==> config.mk <==
export PLATFORM = ihp-sg13g2
export DESIGN_NAME = exu_reg_swc
export DESIGN_NICKNAME = d
export VERILOG_FILES = /design/src/rtl/exu_pkg.sv /design/src/rtl/exu_alu_swc.sv /design/src/rtl/exu_reg_swc.sv
export SDC_FILE = /design/constraint.sdc
export NUM_CORES = 1
export LEC_CHECK = 0
export ABC_CLOCK_PERIOD_IN_PS = 2850
export BUFFER_PORTS_ARGS = -buffer_cell sg13g2_buf_4
export CORE_MARGIN = 18
export CORE_UTILIZATION = 62
export CTS_BUF_LIST = sg13g2_buf_8
export CTS_CLUSTER_SIZE = 5
export DETAILED_ROUTE_END_ITERATION = 7
export PLACE_DENSITY = 0.88
export SETUP_SLACK_MARGIN = 0.05
export SLEW_MARGIN = 10
export SYNTH_ARGS = -nofsm -noshare
export SYNTH_HDL_FRONTEND = slang
export SYNTH_SLANG_ARGS = --single-unit
==> constraint.sdc <==
create_clock -name hclk -period 2.85 [get_ports hclk]
set_input_delay 0.4275 -clock hclk [delete_from_list [all_inputs] [get_ports hclk]]
set_output_delay 0.4275 -clock hclk [all_outputs]
set_load 0.01 [all_outputs]
==> src/rtl/exu_pkg.sv <==
// Shared definitions for the SwitchMCU R-type execution unit: widths,
// core phase numbers, the ALU operation enum and small helpers.
package exu_pkg;

    localparam int XLEN = 32;
    localparam int RA_W = 5;

    // Core phase counter values used by the execution unit
    localparam logic [3:0] PH_RD = 4'd1;
    localparam logic [3:0] PH_OP = 4'd2;
    localparam logic [3:0] PH_EX = 4'd3;
    localparam logic [3:0] PH_WB = 4'd4;

    typedef enum logic [3:0] {
        OP_NONE,
        OP_ADD,
        OP_SUB,
        OP_SLL,
        OP_SLT,
        OP_SLTU,
        OP_XOR,
        OP_SRL,
        OP_SRA,
        OP_OR,
        OP_AND
    } alu_op_e;

    // Collapse the one-hot decoder strobes into a single op. Bit 0 is add,
    // bit 9 is and; lower bits win when the decoder asserts several.
    function automatic alu_op_e decodeOp(input logic [9:0] dec);
        alu_op_e op;
        if (dec[0])      op = OP_ADD;
        else if (dec[1]) op = OP_SUB;
        else if (dec[2]) op = OP_SLL;
        else if (dec[3]) op = OP_SLT;
        else if (dec[4]) op = OP_SLTU;
        else if (dec[5]) op = OP_XOR;
        else if (dec[6]) op = OP_SRL;
        else if (dec[7]) op = OP_SRA;
        else if (dec[8]) op = OP_OR;
        else if (dec[9]) op = OP_AND;
        else             op = OP_NONE;
        return op;
    endfunction

    // One step of a serial shift in the direction/kind selected by op
    function automatic logic [XLEN-1:0] shiftOne(input alu_op_e op, input logic [XLEN-1:0] v);
        logic [XLEN-1:0] r;
        case (op)
            OP_SLL:  r = {v[XLEN-2:0], 1'b0};
            OP_SRA:  r = {v[XLEN-1], v[XLEN-1:1]};
            default: r = {1'b0, v[XLEN-1:1]};
        endcase
        return r;
    endfunction

endpackage

==> src/rtl/exu_alu_swc.sv <==
// Purely combinational RV32I R-type ALU. Shifts use only b[4:0].
module exu_alu_swc
    import exu_pkg::*;
(
    input  alu_op_e          i_op,
    input  logic [XLEN-1:0]  i_a,
    input  logic [XLEN-1:0]  i_b,
    output logic [XLEN-1:0]  o_result
);

    logic [4:0] w_shamt;

    assign w_shamt = i_b[4:0];

    // Select the operation result; unknown/none yields zero
    always_comb begin
        o_result = '0;
        case (i_op)
            OP_ADD:  o_result = i_a + i_b;
            OP_SUB:  o_result = i_a - i_b;
            OP_SLL:  o_result = i_a << w_shamt;
            OP_SLT:  o_result = {{(XLEN-1){1'b0}}, ($signed(i_a) < $signed(i_b))};
            OP_SLTU: o_result = {{(XLEN-1){1'b0}}, (i_a < i_b)};
            OP_XOR:  o_result = i_a ^ i_b;
            OP_SRL:  o_result = i_a >> w_shamt;
            OP_SRA:  o_result = $unsigned($signed(i_a) >>> w_shamt);
            OP_OR:   o_result = i_a | i_b;
            OP_AND:  o_result = i_a & i_b;
            default: o_result = '0;
        endcase
    end

endmodule

==> src/rtl/exu_reg_swc.sv <==
// SwitchMCU register-register execution unit. Phase 1 reads rs1/rs2,
// phase 2 captures operands, phase 3 computes, phase 4 writes rd.
// Build option EXU_REG_SERIAL_SHIFT_EN replaces the barrel shift with a
// one-bit-per-clock shifter that stalls the core in phase 3.
module exu_reg_swc
    import exu_pkg::*;
#(
    parameter int XLEN = exu_pkg::XLEN,
    parameter int RA_W = exu_pkg::RA_W
) (
    input  logic             hclk,
    input  logic             hrstn,
    input  logic [3:0]       cycle_cnt,
    input  logic             en,
    input  logic             dec_add,
    input  logic             dec_sub,
    input  logic             dec_sll,
    input  logic             dec_slt,
    input  logic             dec_sltu,
    input  logic             dec_xor,
    input  logic             dec_srl,
    input  logic             dec_sra,
    input  logic             dec_or,
    input  logic             dec_and,
    input  logic [RA_W-1:0]  dec_rs1,
    input  logic [RA_W-1:0]  dec_rs2,
    input  logic [RA_W-1:0]  dec_rd,
    input  logic [XLEN-1:0]  pc,
    output logic [RA_W-1:0]  reg_raddr_1,
    output logic [RA_W-1:0]  reg_raddr_2,
    output logic             reg_ren_1,
    output logic             reg_ren_2,
    input  logic [XLEN-1:0]  reg_rdata_1,
    input  logic [XLEN-1:0]  reg_rdata_2,
    output logic [RA_W-1:0]  reg_waddr,
    output logic             reg_wen,
    output logic [XLEN-1:0]  reg_wdata,
    output logic             exu_stall
);

    logic [9:0]      w_dec;
    logic            w_act;
    alu_op_e         w_op;
    logic [XLEN-1:0] w_aluResult;
    logic            w_unused;

    logic [XLEN-1:0] r_opA;
    logic [XLEN-1:0] r_opB;
    logic [XLEN-1:0] r_result;

    assign w_dec    = {dec_and, dec_or, dec_sra, dec_srl, dec_xor,
                       dec_sltu, dec_slt, dec_sll, dec_sub, dec_add};
    assign w_act    = en & (|w_dec);
    assign w_op     = decodeOp(w_dec);
    assign w_unused = ^pc;

    exu_alu_swc u_alu (
        .i_op     (w_op),
        .i_a      (r_opA),
        .i_b      (r_opB),
        .o_result (w_aluResult)
    );

    // Regfile strobes: reads only in phase 1, write only in phase 4 to rd != x0
    always_comb begin
        reg_ren_1   = 1'b0;
        reg_ren_2   = 1'b0;
        reg_raddr_1 = '0;
        reg_raddr_2 = '0;
        reg_wen     = 1'b0;
        reg_waddr   = '0;
        reg_wdata   = '0;
        if (cycle_cnt == PH_RD) begin
            reg_ren_1   = w_act;
            reg_ren_2   = w_act;
            reg_raddr_1 = dec_rs1;
            reg_raddr_2 = dec_rs2;
        end else if (cycle_cnt == PH_WB) begin
            reg_wen   = w_act & (dec_rd != '0);
            reg_waddr = dec_rd;
            reg_wdata = r_result;
        end
    end

    // Capture regfile read data at the end of phase 2
    always_ff @(posedge hclk or negedge hrstn) begin
        if (!hrstn) begin
            r_opA <= '0;
            r_opB <= '0;
        end else if (cycle_cnt == PH_OP && w_act) begin
            r_opA <= reg_rdata_1;
            r_opB <= reg_rdata_2;
        end
    end

`ifdef EXU_REG_SERIAL_SHIFT_EN
    logic            w_isShift;
    logic [4:0]      w_shAmt;
    logic            w_stall;
    logic            r_shBusy;
    logic [4:0]      r_shCnt;
    logic [XLEN-1:0] r_shVal;

    assign w_isShift = (w_op == OP_SLL) || (w_op == OP_SRL) || (w_op == OP_SRA);
    assign w_shAmt   = r_opB[4:0];
    assign w_stall   = (cycle_cnt == PH_EX) && w_act && w_isShift &&
                       (r_shBusy ? (r_shCnt != 5'd0) : (w_shAmt != 5'd0));
    assign exu_stall = w_stall;

    // Serial shifter: first phase-3 cycle does one step and loads the count,
    // each held cycle does one more step until the count is exhausted
    always_ff @(posedge hclk or negedge hrstn) begin
        if (!hrstn) begin
            r_shBusy <= 1'b0;
            r_shCnt  <= '0;
            r_shVal  <= '0;
        end else if (cycle_cnt == PH_EX && w_act && w_isShift) begin
            if (!r_shBusy) begin
                if (w_shAmt != 5'd0) begin
                    r_shVal  <= shiftOne(w_op, r_opA);
                    r_shCnt  <= w_shAmt - 5'd1;
                    r_shBusy <= 1'b1;
                end
            end else if (r_shCnt != 5'd0) begin
                r_shVal <= shiftOne(w_op, r_shVal);
                r_shCnt <= r_shCnt - 5'd1;
            end else begin
                r_shBusy <= 1'b0;
            end
        end else if (cycle_cnt != PH_EX) begin
            r_shBusy <= 1'b0;
        end
    end

    // Latch the result on the last phase-3 cycle; serial shifts take theirs
    // from the shifter once it has drained
    always_ff @(posedge hclk or negedge hrstn) begin
        if (!hrstn) begin
            r_result <= '0;
        end else if (cycle_cnt == PH_EX && w_act) begin
            if (!w_isShift || (!r_shBusy && w_shAmt == 5'd0)) begin
                r_result <= w_aluResult;
            end else if (r_shBusy && r_shCnt == 5'd0) begin
                r_result <= r_shVal;
            end
        end
    end
`else
    assign exu_stall = 1'b0;

    // Latch the ALU result at the end of phase 3
    always_ff @(posedge hclk or negedge hrstn) begin
        if (!hrstn) begin
            r_result <= '0;
        end else if (cycle_cnt == PH_EX && w_act) begin
            r_result <= w_aluResult;
        end
    end
`endif

endmodule

== After elaboration in Yosys (flattened, before gate mapping) ==
Index checks and enable logic that the tools add are counted.
Storage, ports and cells
  register bits: 96
  bits in read-only memories: 0
  RAM bits: 0
  latch bits: 0
  memories kept: 0
  input port bits: 128
  output and inout bits: 51
  logic and storage cells: 53
Operators by class
  bitwise logic cells: 5
  divide/modulo/power cells: 0
  magnitude comparators: 2
  add/subtract/negate cells: 2
  muxes and demuxes: 20
  multiply operators: 0
  reduce and logical (&&, ||, !) cells: 4
  equality and inequality tests: 14
  shift operators: 3
Operators by type and width (number)
  $pmux 32 s10: 1
  $lt 32x32->1: 2
  $mux 32: 2
  $mux 4: 10
  $add 32x32->32: 1
  $and 32x32->32: 1
  $or 32x32->32: 1
  $shl 32x5->32: 1
  $shr 32x5->32: 1
  $sshr 32x5->32: 1
  $sub 32x32->32: 1
  $xor 32x32->32: 1
  $eq 4x3->1 const B: 5
  $mux 5: 4
  $eq 4x2->1 const B: 4
  $eq 4x4->1 const B: 3
  $reduce_or 10->1: 1
  $eq 4x1->1 const B: 2
  $reduce_bool 5->1: 1
  $mux 1: 3
  $and 1x1->1: 2
  $logic_and 1x1->1: 2

== Depth between registers and ports, before layout ==
Gate-level depths: netlist (run 1).
  depth in word-level cells: 12
  mapped depth: 17
  depth with buffers taken out: 12

== Hierarchy ==
From an unflattened synthesis (run 1), not the netlist that was laid out.
Unflattened totals
  cell total of the unflattened synthesis: 1678
  area, all modules: 21359.1 um2
By module, submodules not included
  exu_alu_swc: times used 1, cells an instance 1387, seq. area each 0.0 um2, area each 13780.4 um2
  exu_reg_swc: times used 1, cells an instance 291, seq. area each 4702.9 um2, area each 7578.7 um2

== Least setup slack after synthesis (run 1) ==
OpenSTA, ideal clock, no wires.
  kind: register to register
  start point: register r_opB[6]
  end point: register r_result[31]
  period minus slack after synthesis: 2.098 ns
  library setup time: 0.119 ns
  path slack: 0.752 ns
  arrival: 1.979 ns
  cell stages (with the launch flop): 16
  cells stage by stage: dfrbpq_1 > buf_8 > xnor2_1 > nand3b_1 > or4_1 > a21o_1 > buf_2 > a21oi_2 > nor3_2 > or4_1 > buf_4 > a221oi_1 > nor4_1 > o21ai_1 > mux2_1 > a21o_1
On the way
  cells in the longest elaborated chain, start to end: 2
  elaborated cells between the ends (all ways): 3
RTL lines
  start: declaration: line exu_reg_swc.sv:48  | logic [XLEN-1:0] r_opB;
  start signal: assignment: line exu_reg_swc.sv:92  | r_opB <= reg_rdata_2;
  $sub 32x32->32 or $add 32x32->32 (tied branches): line exu_alu_swc.sv:20, exu_alu_swc.sv:19
  $pmux 32 s10 *: line exu_alu_swc.sv:18  | case (i_op)
  end signal: assignment: line exu_reg_swc.sv:156  | r_result <= w_aluResult;
  end: declaration: line exu_reg_swc.sv:49  | logic [XLEN-1:0] r_result;
Mark *: on every way between the ends. The rest lies on a longest branch, timed or not.
A chain may end at the register's enable or synchronous reset.

== Worst setup path in the final report (run 1) ==
  start point: register r_opB[0]
  end point: register r_result[17]
On the way
  cells in the longest elaborated chain, start to end: 2
  elaborated cells between the ends (all ways): 6
RTL lines
  $sub 32x32->32, or another cell as far along: line exu_alu_swc.sv:20  | OP_SUB: o_result = i_a - i_b;
  $pmux 32 s10 *: line exu_alu_swc.sv:18
Marked as above.

==> reports/qor.txt, run 1 <==
CTS tree: built
Worst EP required: 2970 ps
Achievable Freq: 382.9 MHz
Pwr/cell area: 331.0 nW/um2
Endpoint class of the critical path: flip-flop
Most used flip-flop cell after synthesis: dfrbpq_1
Fin crit period: 2612 ps
Max_slew headroom: 0.7892
Worst R2R Setup Slack: 240 ps
Root cell of the clock tree: buf_8
Setup ws final: 238.3 ps
Wire length per cell: 29.48 um
RSZ-0062 raised after global routing: false
DRC Markers: 0
Worst skew pair latency: 250 ps
Post-synth top area share: 0.2100
Worst-path clk slew: 40 ps
Placer congestion estimate: 0.6102
Ys Warns: 1
Most used cell, CP: a221oi_1
Worst hold path startpoint: r_result[5]
Flop and latch count out of synthesis: 96
Post-synthesis sequential area ratio: 0.2100
Congestion Overflow GR: 0
Slew @ Worst Pin: 528.4 ps
Routed length on Metal3: 26.53 mm
Crit Reg-Reg Startpoint: r_opB[0]
Via count: 14611
Synth cell types: 38
# IOs: 179
Largest net degree at the start of global routing: 17
Antenna cells: 0
Starting DRT DRC Count: 1549
CP max stage cell: nor4_1
H-tree depth: 4
CP Max Fanout: 5
Status: complete, but fails checks
Initial antenna violation count: 0
Vias in the first global route: 13425
Count of final setup violators: 0
Share of cells above drive strength 1: 0.09455
Max-fanout violation count: 1
Metal4 WL: 7.442 mm
Syn_nets: 2006
Netlist Area Pre-Place: 22400 um2
ANT nets after route: 0
# rows: 50
Syn Inst Count: 1878
Die ar.: 51100 um2
Inserted Clock Buffers: 17
Metal3 usage in global routing: 0.2411
Core ar.: 35830 um2
Worst path max stage delay: 280 ps
Arr. time, crit path: 2730 ps
First-pass GRT wire length: 90.95 mm
Count leader, synth: o21ai_1
Setup TNS Final: 0 ps
Die height: 226.1 um
Synth cell count leaders: 207 x o21ai_1, 201 x nor2_1, 193 x nand2_1
GRT busiest layer: Metal2
Startpoint Class: flip-flop
Crit Reg-Reg Endpoint: r_result[17]
Mean post-synth cell area: 11.92 um2
Hold Path Stages: 2
Max Cap Violations: 0
Area leader, netlist: dfrbpq_1
Leak: 862.3 nW
Wire length on Metal2: 25.14 mm
Final WL: 59.55 mm
Place WS: 320.6 ps
Area Overhead vs Synth: 8.928%
First-pass detailed-route iteration total: 5
Kind of critical path: flip-flop to flip-flop
Max Slew Vio Count: 0
I/O Buffers: 145
Maximum clock insertion buffer count: 2
Worst Reg-to-Reg Cells: 13
CTS sink cnt: 96
Metal4 Resource Use GR: 0.02029
Initial core utilization: 0.6250
Die W: 226.1 um
Drt via density: 7.233
Worst Hold End: r_result[5]
Clock skew: 16.07 ps
Fin crit share: 0.9164
N_taps: 0
Detailed placement HPWL: 48.89 mm
Peak VDD IR: 0.01456 V
Crit-path cells: a21o_1, a221oi_1, o21ai_1, a221oi_1, buf_1, a221oi_1, nor4_1, nor4_1, a221oi_1, nor2_1, mux2_1, a221oi_1, a21oi_1
Fin. Hold Viols: 0
Tot GR Track Use: 0.1511
Failing checks: max-fanout violations
Nets: 2150
Hold Path Class: flip-flop to flip-flop
Grt Metal2 use: 0.3576
CTS Hold Bufs: 0
Ranking of synthesized cells by area: dfrbpq_1 21%, mux2_1 12%, o21ai_1 8.4%, nor2_1 6.5%, a21oi_1 6.4%
-- critical path: cells and delay by family, from the launching register on --
kind | cells | cell delay [ps]
simple gates | 3 | 580
flops | 1 | 220
mux | 1 | 200
compound gates | 8 | 1330
buf+inv | 1 | 170
-- worst max-delay path by stage --
stage,from,to,slack [ps]
2_1_floorplan,r_opB[6],r_result[31],750
3_3_place_gp,r_opB[19],r_result[31],430
3_5_place_dp,r_opB[19],r_result[31],320
4_1_cts,r_opB[19],r_result[31],290
5_1_grt,r_opB[0],r_result[17],70
6_report,r_opB[0],r_result[17],240
-- flip-flops by register name (all words and copies together), names as in the netlist --
| signal | flops |
|---|---|
| r_opA | 32 |
| r_opB | 32 |
| r_result | 32 |
-- layout make-up --
cell class              instances  area, um2
inverters                      59      328.4
clock buffers                  17      401.0
flip-flops and latches         96       4703
fillers                      1847      11440
multi-input cells            1488      15260
tie cells                       1      7.258
repair buffers                359       3696
-- layer usage --
layer   vias to the layer above  share of wire
Metal1                     6800              -
Metal2                     6563           0.42
Metal3                     1189           0.45
Metal4                       59           0.12
Metal5                        -         0.0073
-- placed cells by master, fill, tap and decap left out, drive strengths merged --
master,synthesis,final
nor2b,35,35
nand2b,40,40
xnor2,35,35
a22oi,47,47
a21oi,160,160
and4,2,2
xor2,26,26
a221oi,44,44
or4,9,9
or2,27,27
nand3,49,49
nand3b,13,13
nand2,193,193
nand4,15,15
buf,234,376
a21o,29,29
dfrbpq,96,96
o21ai,207,207
or3,11,11
nor4,19,19
tielo,1,1
mux4,3,3
and3,6,6
nor3,69,69
mux2,146,146
nor2,202,202
inv,59,59
and2,101,101
-- power breakdown --
part	switching, W	internal [W]
sequential	0.000268	0.00234
combinational	0.00273	0.00195
clock	0.000362	0.000435
-- per-stage QoR --
stage / util / instances / instance area, um2 / power, W / hold slack [ps]
detailed placement: 0.6689 / 2000 / 23970 / 0.007081 / 277.2
global route: 0.6808 / 2020 / 24390 / 0.008512 / 275.1
CTS: 0.6801 / 2017 / 24370 / 0.007907 / 285.8
finish: 0.6808 / 2020 / 24390 / 0.008075 / 282.3
global placement: 0.6689 / 2000 / 23970 / 0.006926 / 271.8
floorplan: - / 1878 / 22400 / 0.006137 / 261.6
-- cells by family (layout without fill, tap and decap cells) --
group | Yosys count | after routing | share of synthesized area
multiplexers | 149 | 149 | 0.1234
AO/OA/AOI/OAI | 487 | 487 | 0.2171
XOR/XNOR | 61 | 61 | 0.03954
AND/OR/NAND/NOR | 791 | 791 | 0.3012
buffers and inverters | 293 | 435 | 0.1083
other | 1 | 1 | 0.0003241
flip-flops | 96 | 96 | 0.2100
-- repair_timing --
action | CTS | global route
gates resized for setup | 0 | 0
setup buffers | 0 | 3
endpoints found under the setup margin | 0 | 1
Power figures use the tool's default switching activity.
==> run 2, diff against run 1 <==
Settings changed: CORE_UTILIZATION 62 to 50, PLACE_DENSITY 0.88 to 0.74.
==> run 2 against run 1 <==
The flow still finishes with violations (max-fanout violations). Clock power rose by 1%. Clock skew fell by 1.4 ps. Global-route usage fell by 2.2 points. Critical endpoint unchanged.
==> reports/qor.txt, run 2 (synthesis results as in run 1) <==
Slew @ Worst Pin: 544.3 ps (was 528.4 ps)
Hold Path Class: flip-flop to flip-flop (unchanged)
Worst hold slack: 283.9 ps (was 282.3 ps)
Die ar.: 61320 um2 (was 51100 um2)
Most frequent cells in the layout: 207 x o21ai_1, 202 x buf_1, 201 x nor2_1, 193 x nand2_1, 157 x a21oi_1 (was 207 x o21ai_1, 201 x nor2_1, 201 x buf_1, 193 x nand2_1, 157 x a21oi_1)
# IOs: 179 (unchanged)
Initial core utilization: 0.5100 (was 0.6250)
Hold Path Stages: 2 (unchanged)
Final WL: 60.74 mm (was 59.55 mm)
Worst skew pair latency: 250 ps (about the same)
Crit Reg-Reg Endpoint: r_result[17] (unchanged)
Post_cts resized: 0 (unchanged)
Die W: 247.6 um (was 226.1 um)
CTS Hold Bufs: 0 (unchanged)
DRC Markers: 0 (unchanged)
CTS tree: built (unchanged)
ANT nets after route: 0 (unchanged)
CP Max Fanout: 5 (unchanged)
Status: complete, but fails checks (unchanged)
Tot GR Track Use: 0.1287 (was 0.1511)
Max Cap Violations: 0 (unchanged)
Fin crit share: 0.9058 (was 0.9164)
Startpoint Class: flip-flop (unchanged)
Inserted Clock Buffers: 17 (unchanged)
Max_slew headroom: 0.7829 (was 0.7892)
Drt via density: 6.920 (was 7.233)
Setup TNS Final: 0 ps (unchanged)
Filler instances: 2614 (was 1847)
Fin crit period: 2582 ps (was 2612 ps)
Fin. Hold Viols: 0 (unchanged)
Worst hold path startpoint: r_result[5] (unchanged)
Core ar.: 43910 um2 (was 35830 um2)
Detailed placement HPWL: 50.52 mm (was 48.89 mm)
Via count: 14007 (was 14611)
Largest net degree at the start of global routing: 17 (unchanged)
Die height: 247.6 um (was 226.1 um)
Design area: 24500 um2 (was 24390 um2)
Arr. time, crit path: 2700 ps (was 2730 ps)
Worst-path clk slew: 30 ps (was 40 ps)
N_taps: 0 (unchanged)
Crit Reg-Reg Startpoint: r_opB[0] (unchanged)
Nets: 2154 (was 2150)
Kind of critical path: flip-flop to flip-flop (unchanged)
I/O Buffers: 145 (unchanged)
Antenna cells: 0 (unchanged)
Worst EP required: 2970 ps (about the same)
Initial antenna violation count: 0 (unchanged)
Endpoint class of the critical path: flip-flop (unchanged)
Peak VDD IR: 0.01814 V (was 0.01456 V)
Starting DRT DRC Count: 1179 (was 1549)
Commonest non-fill, non-tap cell in the layout: o21ai_1 (unchanged)
# rows: 55 (was 50)
Max-fanout violation count: 1 (unchanged)
Vias in the first global route: 13543 (was 13425)
Leak: 1330 nW (was 862.3 nW)
Place WS: 313.6 ps (was 320.6 ps)
Congestion Overflow GR: 0 (unchanged)
Placer congestion estimate: 0.5974 (was 0.6102)
Worst R2R Setup Slack: 270 ps (was 240 ps)
Share of cells above drive strength 1: 0.09585 (was 0.09455)
Biggest regs: r_opA x32, r_opB x32, r_result x32 (unchanged)
Setup Buffers After CTS: 0 (unchanged)
Root cell of the clock tree: buf_8 (unchanged)
Count of final setup violators: 0 (unchanged)
Failing checks: max-fanout violations (unchanged)
RSZ-0062 raised after global routing: false (unchanged)
Maximum clock insertion buffer count: 2 (unchanged)
Setup ws final: 268.4 ps (was 238.3 ps)
Area Overhead vs Synth: 9.414% (was 8.928%)
First-pass GRT wire length: 92.28 mm (was 90.95 mm)
Worst Reg-to-Reg Cells: 13 (unchanged)
Pwr/cell area: 329.0 nW/um2 (was 331.0 nW/um2)
First-pass detailed-route iteration total: 5 (unchanged)
Max Slew Vio Count: 0 (unchanged)
Area after DPL: 24100 um2 (was 23970 um2)
Clock skew: 14.68 ps (was 16.07 ps)
Achievable Freq: 387.4 MHz (was 382.9 MHz)
Worst Hold End: r_result[5] (unchanged)
CTS sink cnt: 96 (unchanged)
H-tree depth: 4 (unchanged)
Wire length per cell: 30.01 um (was 29.48 um)
run 2: worst max-delay path, cell delays in order (launching register included):
cell      delay [ps]
dfrbpq_1         210
a21o_1           140
a221oi_1         160
o21ai_1          180
a221oi_1         140
buf_1            180
a221oi_1         280
nor4_1           120
nor4_1           310
a221oi_1         160
nor2_1           160
mux2_1           190
a221oi_1         170
a21oi_1           50
run 2: metal layers:
metal	track usage	wire, um	share of wire	vias up
Metal1	-	-	-	6789
Metal2	0.3012	27100	0.45	6419
Metal3	0.2134	28240	0.46	773
Metal4	0.007529	4948	0.081	26
Metal5	0.002139	447	0.0074	-
run 2: power breakdown:
group | internal [W] | switching, W
clock network | 0.000435 | 0.000370
registers | 0.00234 | 0.000266
logic | 0.00194 | 0.00271
run 2: metrics by stage:
step                utilization  cells  power (W)
finish                   0.5581   2024   0.008062
CTS                      0.5581   2024   0.007934
detailed placement       0.5489   2007   0.007107
floorplan                     -   1878   0.006137
global route             0.5581   2024   0.008550
global placement         0.5489   2007   0.007003
run 2: worst max-delay path by stage:
stage                   from      endpoint  slack (ps)
floorplan           r_opB[6]  r_result[31]         750
global placement    r_opB[0]  r_result[17]         360
detailed placement  r_opB[0]  r_result[17]         310
CTS                 r_opB[0]  r_result[17]         330
global route        r_opB[0]  r_result[17]         100
finish              r_opB[0]  r_result[17]         270
run 2: layout make-up:
class                      count  area [um2]  area share
timing repair buffer         363        3805      0.1553
sequential                    96        4703      0.1919
multi-input combinational   1488       15260      0.6227
clock buffer                  17       401.0     0.01636
inverter                      59       328.4     0.01340
tie                            1       7.258   0.0002962
==> run 3, diff against run 2 <==
--- a/config.mk
+++ b/config.mk
@@ -14,4 +14,5 @@
 export DETAILED_ROUTE_END_ITERATION = 7
 export PLACE_DENSITY = 0.74
+export RECOVER_POWER = 50
 export SETUP_SLACK_MARGIN = 0.05
 export SLEW_MARGIN = 10
==> constraint.sdc (replaced) <==
create_clock -name hclk -period 2.85 [get_ports hclk]
set_input_delay 0 -clock hclk [delete_from_list [all_inputs] [get_ports hclk]]
set_output_delay 0 -clock hclk [all_outputs]
set_load 0.01 [all_outputs]
==> run 3 against run 2 <==
The run still ends with max-fanout violations unresolved. Via count increased by 2.5%. Clock-buffer cell count is the same. Flip-flop and latch count is the same. Critical path depth unchanged. Largest cell class unchanged. Largest power group unchanged.
==> reports/qor.txt, run 3 (synthesis results as in run 1) <==
Placer congestion estimate: 0.6043 (was 0.5974)
N_taps: 0 (unchanged)
Biggest regs: r_opA x32, r_opB x32, r_result x32 (unchanged)
Initial core utilization: 0.5100 (unchanged)
Maximum clock insertion buffer count: 2 (unchanged)
H-tree depth: 4 (unchanged)
Final WL: 61.34 mm (was 60.74 mm)
Die ar.: 61320 um2 (unchanged)
Core ar.: 43910 um2 (unchanged)
Die W: 247.6 um (unchanged)
CP endpoint: r_result[17] (unchanged)
Crit Reg-Reg Endpoint: r_result[17] (unchanged)
Achievable Freq: 385.3 MHz (was 387.4 MHz)
Wire length per cell: 29.54 um (was 30.01 um)
Arr. time, crit path: 2710 ps (was 2700 ps)
Max Cap Violations: 0 (unchanged)
CP Max Fanout: 5 (unchanged)
Most used cell, CP: a221oi_1 (unchanged)
Initial antenna violation count: 0 (unchanged)
Inserted Clock Buffers: 17 (unchanged)
Kind of critical path: flip-flop to flip-flop (unchanged)
Slew @ Worst Pin: 679.7 ps (was 544.3 ps)
# rows: 55 (unchanged)
Starting DRT DRC Count: 1137 (was 1179)
Share of cells above drive strength 1: 0.07659 (was 0.09585)
Largest net degree at the start of global routing: 17 (unchanged)
Pwr/cell area: 319.9 nW/um2 (was 329.0 nW/um2)
CP max stage cell: nor4_1 (unchanged)
First-pass GRT wire length: 93.12 mm (was 92.28 mm)
Congestion Overflow GR: 0 (unchanged)
CP delay by family, top: compound AO/OA/AOI/OAI gates (unchanged)
Worst R2R Setup Slack: 250 ps (was 270 ps)
I/O Buffers: 145 (unchanged)
Max Slew Vio Count: 0 (unchanged)
CTS sink cnt: 96 (unchanged)
Status: complete, but fails checks (unchanged)
Worst setup startpoint: r_opB[0] (unchanged)
Worst EP required: 2970 ps (about the same)
Fin crit period: 2596 ps (was 2582 ps)
Worst path max stage delay: 300 ps (was 310 ps)
# IOs: 179 (unchanged)
Commonest non-fill, non-tap cell in the layout: buf_1 (was o21ai_1)
Root cell of the clock tree: buf_8 (unchanged)
ANT nets after route: 0 (unchanged)
Failing checks: max-fanout violations (unchanged)
Drt via density: 6.914 (was 6.920)
Clock skew: 11.93 ps (was 14.68 ps)
Antenna cells: 0 (unchanged)
Fin crit share: 0.9108 (was 0.9058)
CTS tree: built (unchanged)
Detailed placement HPWL: 50.38 mm (was 50.52 mm)
Post_cts resized: 0 (unchanged)
Area Overhead vs Synth: 13.00% (was 9.414%)
Tot GR Track Use: 0.1294 (was 0.1287)
Die height: 247.6 um (unchanged)
Crit-path cells: a21o_1, a221oi_1, o21ai_1, a221oi_1, buf_1, a221oi_1, nor4_1, nor4_1, a221oi_1, nor2_1, mux2_1, a221oi_1, a21oi_1 (unchanged)
Hold Path Stages: 5 (was 2)
First-pass detailed-route iteration total: 5 (unchanged)
Worst hold slack: 167.7 ps (was 283.9 ps)
Peak VDD IR: 0.006888 V (was 0.01814 V)
Crit path depth: 13 (unchanged)
Setup TNS Final: 0 ps (unchanged)
Most frequent cells in the layout: 213 x buf_1, 207 x o21ai_1, 201 x nor2_1, 193 x nand2_1, 157 x a21oi_1 (was 207 x o21ai_1, 202 x buf_1, 201 x nor2_1, 193 x nand2_1, 157 x a21oi_1)
Buffers and inverters on the worst path: 1 (unchanged)
DRC Markers: 0 (unchanged)
Worst skew pair latency: 250 ps (about the same)
Hold Path Class: input pin to flip-flop (was flip-flop to flip-flop)
Nets: 2206 (was 2154)
Startpoint Class: flip-flop (unchanged)
Count of final setup violators: 0 (unchanged)
RSZ-0062 raised after global routing: false (unchanged)
Vias in the first global route: 13628 (was 13543)
Worst-path clk slew: 40 ps (was 30 ps)
Fin. Hold Viols: 0 (unchanged)
Max-fanout violation count: 1 (unchanged)
Endpoint class of the critical path: flip-flop (unchanged)
Leak: 1296 nW (was 1330 nW)
Via count: 14353 (was 14007)
Worst Reg-to-Reg Cells: 13 (unchanged)
Crit Reg-Reg Startpoint: r_opB[0] (unchanged)
Tot Pwr: 0.008095 W (was 0.008062 W)
Max_slew headroom: 0.7289 (was 0.7829)
[run 3: worst min path at each step]
stage / start / end
CTS: cycle_cnt[0] / r_result[0]
global placement: reg_rdata_1[25] / r_opA[25]
floorplan: dec_rs1[0] / reg_raddr_1[0]
finish: dec_add / r_result[0]
detailed placement: reg_rdata_1[27] / r_opA[27]
global route: cycle_cnt[0] / r_result[0]
[run 3: repair_timing]
item                                   4_1_cts  5_1_grt
endpoints found under the hold margin       68        0
hold buffers                                65        0
setup buffers                                0        0
[run 3: worst min-delay path: stages]
cell,delay (ps)
buf_4,70
nor2_1,80
nand3b_1,100
a21o_1,70
a22oi_1,40
[run 3: cell type report]
| cell class | count | area, um2 |
|---|---|---|
| inverters | 59 | 328.4 |
| repair buffers | 415 | 4607 |
| tie cells | 1 | 7.258 |
| fillers | 2552 | 18600 |
| clock buffers | 17 | 401.0 |
| flip-flops and latches | 96 | 4703 |
| multi-input cells | 1488 | 15260 |
[run 3: stage by stage]
step           std cells    util  worst slack [ps]  cell area [um2]
2_1_floorplan       1878       -             752.3            22400
3_3_place_gp        1994  0.5455             395.6            23950
3_5_place_dp        1994  0.5455             325.6            23950
4_1_cts             2076  0.5788             336.2            25410
5_1_grt             2076  0.5763             95.18            25310
6_report            2076  0.5763             254.3            25310
[run 3: report_power, final]
| group | internal [W] | switching, W |
|---|---|---|
| combinational | 0.00198 | 0.00271 |
| sequential | 0.00234 | 0.000271 |
| clock | 0.000435 | 0.000367 |
| total | 0.00475 | 0.00334 |
[run 3: per-layer routing]
layer,routed length [um],global-route usage,vias up
Metal1,-,-,6900
Metal2,27640,0.3042,6566
Metal3,28210,0.2130,844
Metal4,5167,0.01030,43
Metal5,309,0.0006191,-
